**src/rtl/cic_rate_ctrl.sv**
```systemverilog
// Rate-change sequencer for the CIC decimator: accepts rate requests, waits for a
// decimation boundary, flushes the filter, applies the rate and blanks settling outputs.
module cic_rate_ctrl #(
   parameter int RATE_DW    = 32,
   parameter int CIC_R      = 10,
   parameter int CIC_N      = 7,
   parameter int CIC_M      = 1,
   parameter int FLUSH_CYC  = 4,
   parameter int SETTLE_CNT = CIC_N * CIC_M
) (
   input  logic               clk,
   input  logic               reset_n,
   input  logic [RATE_DW-1:0] s_axis_cfg_tdata,
   input  logic               s_axis_cfg_tvalid,
   output logic               s_axis_cfg_tready,
   output logic               cfg_err,
   input  logic               s_axis_in_tvalid,
   output logic               cic_in_tvalid,
   input  logic               cic_out_tvalid,
   output logic               m_axis_out_tvalid,
   output logic               cic_reset_n,
   output logic [RATE_DW-1:0] cic_rate_tdata,
   output logic               cic_rate_tvalid,
   output logic [RATE_DW-1:0] current_rate,
   output logic               busy
);

   localparam int FW = $clog2(FLUSH_CYC + 1);
   localparam int SW = (SETTLE_CNT > 0) ? $clog2(SETTLE_CNT + 1) : 1;
   localparam logic [RATE_DW-1:0] L_RATE_MAX    = RATE_DW'(CIC_R);
   localparam logic [FW-1:0]      L_FLUSH_LAST  = FW'(FLUSH_CYC - 1);
   localparam logic [SW-1:0]      L_SETTLE_LAST = SW'(SETTLE_CNT - 1);

   typedef enum logic [2:0] {
      IDLE,
      WAIT_BND,
      FLUSH,
      APPLY,
      SETTLE
   } state_t;

   state_t             r_state;
   logic [RATE_DW-1:0] r_pending;
   logic [RATE_DW-1:0] r_currentRate;
   logic [RATE_DW-1:0] r_rateData;
   logic [FW-1:0]      r_flushCnt;
   logic [SW-1:0]      r_settleCnt;
   logic               r_rateValid;
   logic               r_cfgErr;
   logic               r_tready;
   logic               r_cicResetN;
   logic               r_busy;
   logic               w_blockIn;
   logic               w_blockOut;

   // Registered outputs are set on the transition into the state they belong to,
   // so every output below is valid in the same cycle as the state it describes.
   always_ff @(posedge clk or negedge reset_n) begin
      if (!reset_n) begin
         r_state       <= IDLE;
         r_pending     <= L_RATE_MAX;
         r_currentRate <= L_RATE_MAX;
         r_rateData    <= L_RATE_MAX;
         r_flushCnt    <= '0;
         r_settleCnt   <= '0;
         r_rateValid   <= 1'b0;
         r_cfgErr      <= 1'b0;
         r_tready      <= 1'b0;
         r_cicResetN   <= 1'b0;
         r_busy        <= 1'b0;
      end else begin
         r_cfgErr    <= 1'b0;
         r_rateValid <= 1'b0;
         r_cicResetN <= 1'b1;
         r_tready    <= 1'b0;
         r_busy      <= 1'b1;
         unique case (r_state)
            IDLE: begin
               r_tready <= 1'b1;
               r_busy   <= 1'b0;
               if (s_axis_cfg_tvalid && r_tready) begin
                  if ((s_axis_cfg_tdata == '0) || (s_axis_cfg_tdata > L_RATE_MAX)) begin
                     r_cfgErr <= 1'b1;
                  end else if (s_axis_cfg_tdata != r_currentRate) begin
                     r_pending <= s_axis_cfg_tdata;
                     r_state   <= WAIT_BND;
                     r_tready  <= 1'b0;
                     r_busy    <= 1'b1;
                  end
               end
            end
            WAIT_BND: begin
               if (cic_out_tvalid) begin
                  r_state     <= FLUSH;
                  r_flushCnt  <= '0;
                  r_cicResetN <= 1'b0;
               end
            end
            FLUSH: begin
               if (r_flushCnt == L_FLUSH_LAST) begin
                  r_state     <= APPLY;
                  r_rateValid <= 1'b1;
                  r_rateData  <= r_pending;
               end else begin
                  r_flushCnt  <= r_flushCnt + FW'(1);
                  r_cicResetN <= 1'b0;
               end
            end
            APPLY: begin
               r_currentRate <= r_pending;
               r_settleCnt   <= '0;
               if (SETTLE_CNT == 0) begin
                  r_state  <= IDLE;
                  r_tready <= 1'b1;
                  r_busy   <= 1'b0;
               end else begin
                  r_state <= SETTLE;
               end
            end
            SETTLE: begin
               // The pulse that completes the count is itself blanked; idle starts after it.
               if (cic_out_tvalid) begin
                  if (r_settleCnt == L_SETTLE_LAST) begin
                     r_state  <= IDLE;
                     r_tready <= 1'b1;
                     r_busy   <= 1'b0;
                  end else begin
                     r_settleCnt <= r_settleCnt + SW'(1);
                  end
               end
            end
            default: begin
               r_state <= IDLE;
            end
         endcase
      end
   end

   assign w_blockIn  = (r_state == FLUSH) || (r_state == APPLY);
   assign w_blockOut = w_blockIn || (r_state == SETTLE);

   assign cic_in_tvalid     = s_axis_in_tvalid & ~w_blockIn;
   assign m_axis_out_tvalid = cic_out_tvalid & ~w_blockOut;

   assign s_axis_cfg_tready = r_tready;
   assign cfg_err           = r_cfgErr;
   assign cic_reset_n       = r_cicResetN;
   assign cic_rate_tdata    = r_rateData;
   assign cic_rate_tvalid   = r_rateValid;
   assign current_rate      = r_currentRate;
   assign busy              = r_busy;

endmodule

```
**config.mk**
```make
export PLATFORM = ihp-sg13g2
export DESIGN_NAME = cic_rate_ctrl
export DESIGN_NICKNAME = d
export VERILOG_FILES = /design/src/rtl/cic_rate_ctrl.sv
export SDC_FILE = /design/constraint.sdc
export NUM_CORES = 1
export LEC_CHECK = 0
export ABC_AREA = 1
export BUFFER_PORTS_ARGS = -buffer_cell sg13g2_buf_4
export CORE_ASPECT_RATIO = 0.8
export CORE_UTILIZATION = 53
export CTS_CLUSTER_SIZE = 4
export DETAILED_ROUTE_END_ITERATION = 10
export GPL_TIMING_DRIVEN = 0
export HOLD_SLACK_MARGIN = 0.05
export PLACE_DENSITY = 0.83
export REMOVE_ABC_BUFFERS = 1
export SYNTH_ARGS = -nofsm -noshare
export SYNTH_HDL_FRONTEND = slang
export SYNTH_SLANG_ARGS = --single-unit
```
**constraint.sdc**
```tcl
create_clock -name clk -period 1.8 [get_ports clk]
set_input_delay 0.45 -clock clk [delete_from_list [all_inputs] [get_ports clk]]
set_output_delay 0.45 -clock clk [all_outputs]
set_load 0.01 [all_outputs]
```
======== Word level (Yosys, flattened, before mapping) ========
Cells that the tools add are included.
storage, ports and cells
  latch bits .............................. 0
  memories ................................ 0
  RAM bits ................................ 0
  ROM bits ................................ 0
  register bits ........................... 110
  output and inout port bits .............. 71
cells by class
  multipliers ............................. 0
  equality and inequality tests ........... 16
  reductions and logical operators ........ 13
  divide/modulo/power cells ............... 0
  bitwise logic cells ..................... 5
  order comparisons ....................... 1
  shift operators ......................... 0
  add/subtract/negate cells ............... 2
  mux-type cells .......................... 33
operator list
  cell                                                  count
  2-to-1 mux 3 bit                                      11
  > comparator 32 x 4 -> 1 bit (second input constant)  1
  logical NOT 32 bit                                    1
  inequality test 32 bit                                1
  inequality test 2 bit (second input constant)         9
  2-to-1 mux 1 bit                                      16
  one-hot mux 3 bit (5 select lines)                    1
  one-hot mux 3 bit (2 select lines)                    2
  equality test 3 x 2 -> 1 bit (second input constant)  3
  AND reduction 7 bit                                   1
  adder 3 x 1 -> 3 bit (second input constant)          2
  equality test 3 bit (second input constant)           2
  one-hot mux 1 bit (2 select lines)                    3
  AND reduction 3 bit                                   2
  AND reduction 4 bit                                   1
  nonzero test 2 bit                                    2
  equality test 3 x 1 -> 1 bit (second input constant)  1
  logical NOT 3 bit                                     1
  logical OR 1 bit                                      3
  inverter 1 bit                                        3
  AND 1 bit                                             2
  AND reduction 2 bit                                   1
  logical AND 1 bit                                     1

======== Depth between registers and ports, before layout ========
  depth after elaboration ................. 5
  depth in mapped cells ................... 13
  gate-level depth less buffers ........... 12

======== Least setup slack after synthesis ========
OpenSTA, ideal clock, no wires.
  path kind ............................... in2reg
  from .................................... input port s_axis_cfg_tdata[22]
  to ...................................... register r_pending[2]
  slack ................................... 423 ps
  stages .................................. 10
  data required time ...................... 1,682 ps
  buffers on the path ..................... 1
  data arrival time ....................... 1,259 ps
  cells stage by stage .................... nor2_1 nand3_1 nor2_1 nand2_1 nor3_2 nand2_2 nor2_2 buf_8 nor2_2 nor2_2
between the ends
  word-level cells in the longest chain between the ends .. 4
RTL lines
  element                                                                    line  source
  start, declared                                                            13    input logic [RATE_DW-1:0] s_axis_cfg_tdata,
  > comparator 32 x 4 -> 1 bit / logical NOT 32 bit (equally long branches)  82    if ((s_axis_cfg_tdata == '0) || (s_axis_cfg_tdata > L_RATE_MAX)) begin
  logical OR 1 bit                                                           82
  inverter 1 bit (no line)                                                   -
  AND reduction 4 bit (no line) (*)                                          -
  end signal, assigned                                                       85    r_pending <= s_axis_cfg_tdata;
  end, declared                                                              43    logic [RATE_DW-1:0] r_pending;
Every way passes the cells marked *; elsewhere a longest branch is shown, timed or not.
A chain may end at the register's enable or synchronous reset.

======== Worst setup path in the final report ========
  from .................................... register r_state[1]
  to ...................................... register r_settleCnt[2]
between the ends
  word-level cells in the longest chain between the ends .. 3
RTL lines
  element                                                                       line  source
  start, declared                                                               42    state_t r_state;
  start signal, assigned                                                        60    r_state <= IDLE;
  start signal, assigned                                                        86    r_state <= WAIT_BND;
  start signal, assigned                                                        94    r_state <= FLUSH;
  equality test 3 bit / equality test 3 x 2 -> 1 bit (equally long branches)    77    unique case (r_state)
  inequality test 2 bit (no line) / nonzero test 2 bit (equally long branches)  -
  AND reduction 3 bit (no line)                                                 -
  end signal, assigned                                                          128   r_settleCnt <= r_settleCnt + SW'(1);
  end, declared                                                                 47    logic [SW-1:0] r_settleCnt;
Parallel ways exist; a longest one is shown, timed or not.

==> impl_metrics.py <==
metrics = {
    "critical_path": {
        "worstSetupEndpointType": "flop",
        "r2r-end": "r_settleCnt[2]$_DFFE_PN0P_",
        "critPathKind": "flop to flop",
        "r2r_cells": 12,
        "regToRegStartpoint": "r_state[1]$_DFFE_PN0P_",
        "crit_fanout": 8,
        "crit_required_ps": 1970,
        "cp.arrival_ps": 1840,
        "start_kind": "flop",
        "reg2reg_setup_slack_ps": 130,
    },
    "route": {
        "vias_per_cell": 5.70,
        "drt_pass1_iterations": 4,
        "wl_metal2_um": 9410,
        "vias": 3739,
        "drc": 0,
        "drt-initial-drc-count": 196,
        "metal3RoutedLength_um": 8110,
        "drt_wl_total_um": 18000,
        "wl_per_cell_um": 27.4,
        "antenna_left": 0,
        "metal4_length_um": 378,
    },
    "synthesis": {
        "yosysWarnings": 1,
        "synth_cells": 502,
        "ys_seq_area_frac": 0.624,
        "synth_cell_types": 19,
        "yosys_register_bits": 110,
        "yosys-top-cells-area": "dfrbpq_1 (62%), nand2_1 (8.4%), o21ai_1 (7.1%)",
        "syn_avg_cell_area_um2": 17.2,
        "synthesis.area_um2": 8630,
        "yosys.area.top_type_share": 0.624,
        "synth_top_area_cell": "dfrbpq_1",
    },
    "finish": {
        "fillerInstances": 676,
        "nNetsFinal": 693,
        "syn_to_final_growth_pct": 28.6,
        "antennaDiodeCount": 0,
        "drive_gt1_frac": 0.209,
        "fin_cells": 656,
        "final_area_um2": 11100,
    },
    "clock_network": {
        "clk_latency_ps": 290,
        "cts-root-buf": "buf_8",
        "ctsHoldBuffers": 0,
        "numCtsBuffers": 17,
        "cts.reportedPaths.clkPinSlew_ps": 30,
        "cts.repair.resized": 0,
        "post-cts-setup-buffer-count": 0,
        "clock-sinks": 110,
        "htree_levels": 4,
        "clockBufferDepth": 2,
        "cts_tree": "done",
    },
    "floorplan": {
        "initial_core_util": 0.554,
        "dieArea_um2": 26500,
        "die_y_um": 149,
        "std_cell_rows": 29,
        "n_tap_cell": 0,
        "boundaryPins": 108,
        "die-width_um": 178,
        "core_um2": 15600,
    },
    "sta": {
        "holdWs_ps": 278,
        "hold_viol": 0,
        "maxSlewViolCount": 0,
        "max_freq_ghz": 0.598,
        "finalClockSkew_ps": 5.32,
        "relSlewSlack": 0.904,
        "worst_pin_slew_ps": 242,
        "setup_slack_ps": 127,
        "min_period_over_period": 0.930,
        "finalCriticalPeriod_ps": 1670,
        "rsz0062_at_grt": "false",
        "setup_viol": 0,
        "drv_fanout": 1,
    },
    "placement": {
        "dp_hpwl_um": 14300,
        "placed_cell_area_um2": 10300,
        "dp_cells": 637,
        "place.gp.congestion": 0.534,
        "place_ws_ps": -68.2,
        "port_buffers": 107,
    },
    "outcome": {
        "status": "finished, violations left",
        "violations": "fanout limit",
    },
    "worst_hold_path": {
        "hold_class": "flop to flop",
        "hold_end": "r_flushCnt[2]$_DFFE_PN0P_",
        "min_from": "r_flushCnt[2]$_DFFE_PN0P_",
        "whs_path_depth": 1,
    },
    "global_route": {
        "grt_pass1_wl_um": 28100,
        "grt_max_degree": 17,
        "grt_util_all_layers": 0.0949,
        "antenna_found_initial": 0,
        "first_global_vias": 4067,
        "grt_overflow": 0,
    },
    "run": {
        "cap_viol_max_count": 0,
    },
    "pwr": {
        "ir_worst_vdd_mv": 12.2,
        "p_per_area_nw_per_um2": 486,
        "leakage_nw": 376,
    },
}
[where the power goes]
| part | total (mW) | internal (mW) | switching [mW] |
|---|---|---|---|
| Sequential | 3.23 | 3.23 | 0.00545 |
| Clock | 2.00 | 1.33 | 0.667 |
| Combinational | 0.160 | 0.0724 | 0.0875 |
| Total | 5.39 | 4.63 | 0.760 |
[registers in the layout, indices dropped and copies added, names as in the netlist]
name and count:
r_state 3, r_flushCnt 3, r_settleCnt 3, cfg_err 1, cic_reset_n 1, busy 1, r_pending 32, cic_rate_tdata 32
s_axis_cfg_tready 1, current_rate 32, cic_rate_tvalid 1
[layout make-up]
| cell class | count | area, um^2 | area share |
|---|---|---|---|
| clock buffers | 17 | 749 | 0.0675 |
| repair buffers | 152 | 1880 | 0.169 |
| inverters | 64 | 348 | 0.0314 |
| flip-flops and latches | 110 | 5390 | 0.485 |
| multi-input cells | 311 | 2730 | 0.245 |
| clock inverters | 2 | 10.9 | 0.000981 |
[per-stage QoR]
stage | setup TNS [ps] | power, mW | util
3_5_place_dp | -545 | 3.42 | 0.664
2_1_floorplan | -172 | 3.31 | -
3_3_place_gp | -38500 | 3.41 | 0.643
6_report | 0 | 5.39 | 0.713
5_1_grt | 0 | 5.53 | 0.713
4_1_cts | 0 | 5.41 | 0.713
[cell usage in the layout, fill, tap and decap left out]
master	synthesis	routed
nor2_2	10	10
buf_1	14	45
xnor2_1	28	28
nand2_1	100	100
nand2b_1	2	2
nor3_1	10	10
nand3_1	10	10
buf_4	0	107
nand2_2	1	1
nor2b_1	6	6
xor2_1	2	2
inv_1	64	66
and2_1	1	1
nand3b_1	2	2
dfrbpq_1	110	110
buf_8	3	1
o21ai_1	68	68
nor3_2	2	2
buf_16	0	16
nor2_1	66	66
a21oi_1	3	3
[routing by layer]
metal / global-route usage / vias up / share of wire
Metal4: 0.00293 / 6 / 0.021
Metal3: 0.151 / 66 / 0.45
Metal1: - / 1954 / -
Metal2: 0.236 / 1713 / 0.52
Metal5: 0 / - / 0.0038
[worst max-delay path, stage by stage, from the launching register on]
cell and delay [ps]:
dfrbpq_1 200, inv_1 50, nor2_1 120, nand2_1 150, buf_1 170, buf_1 180
buf_1 180, nand2_1 90, o21ai_1 60, nor2_1 110, and2_1 140, o21ai_1 60
nor2b_1 60
[cell families (layout without fill, tap and decap cells)]
| kind of cell | Yosys count | after routing | synth area share |
|---|---|---|---|
| xor+xnor | 30 | 30 | 0.0504 |
| simple gates | 210 | 210 | 0.191 |
| compound gates | 71 | 71 | 0.0746 |
| buf+inv | 81 | 235 | 0.0603 |
| flops | 110 | 110 | 0.624 |
[cells in the mapped netlist (all sizes together)]
cell type,count
a21oi,3
and2,1
buf,17
dfrbpq,110
inv,64
nand2,101
nand2b,2
nand3,10
nand3b,2
nor2,76
nor2b,6
nor3,12
o21ai,68
xnor2,28
xor2,2
[worst max-delay path by stage]
stage,end,cells after the start,slack (ps),startpoint
final,r_settleCnt[2]$_DFFE_PN0P_,12,130,r_state[1]$_DFFE_PN0P_
after global routing,r_settleCnt[2]$_DFFE_PN0P_,12,4,r_state[1]$_DFFE_PN0P_
after CTS,r_settleCnt[2]$_DFFE_PN0P_,12,130,r_state[1]$_DFFE_PN0P_
after detailed placement,r_pending[1]$_DFFE_PN1P_,12,-70,s_axis_cfg_tdata[17]
after global placement,r_settleCnt[2]$_DFFE_PN0P_,9,-720,r_state[1]$_DFFE_PN0P_
after floorplan,r_settleCnt[2]$_DFFE_PN0P_,9,-130,r_state[1]$_DFFE_PN0P_
(Power assumes the default switching activity.)
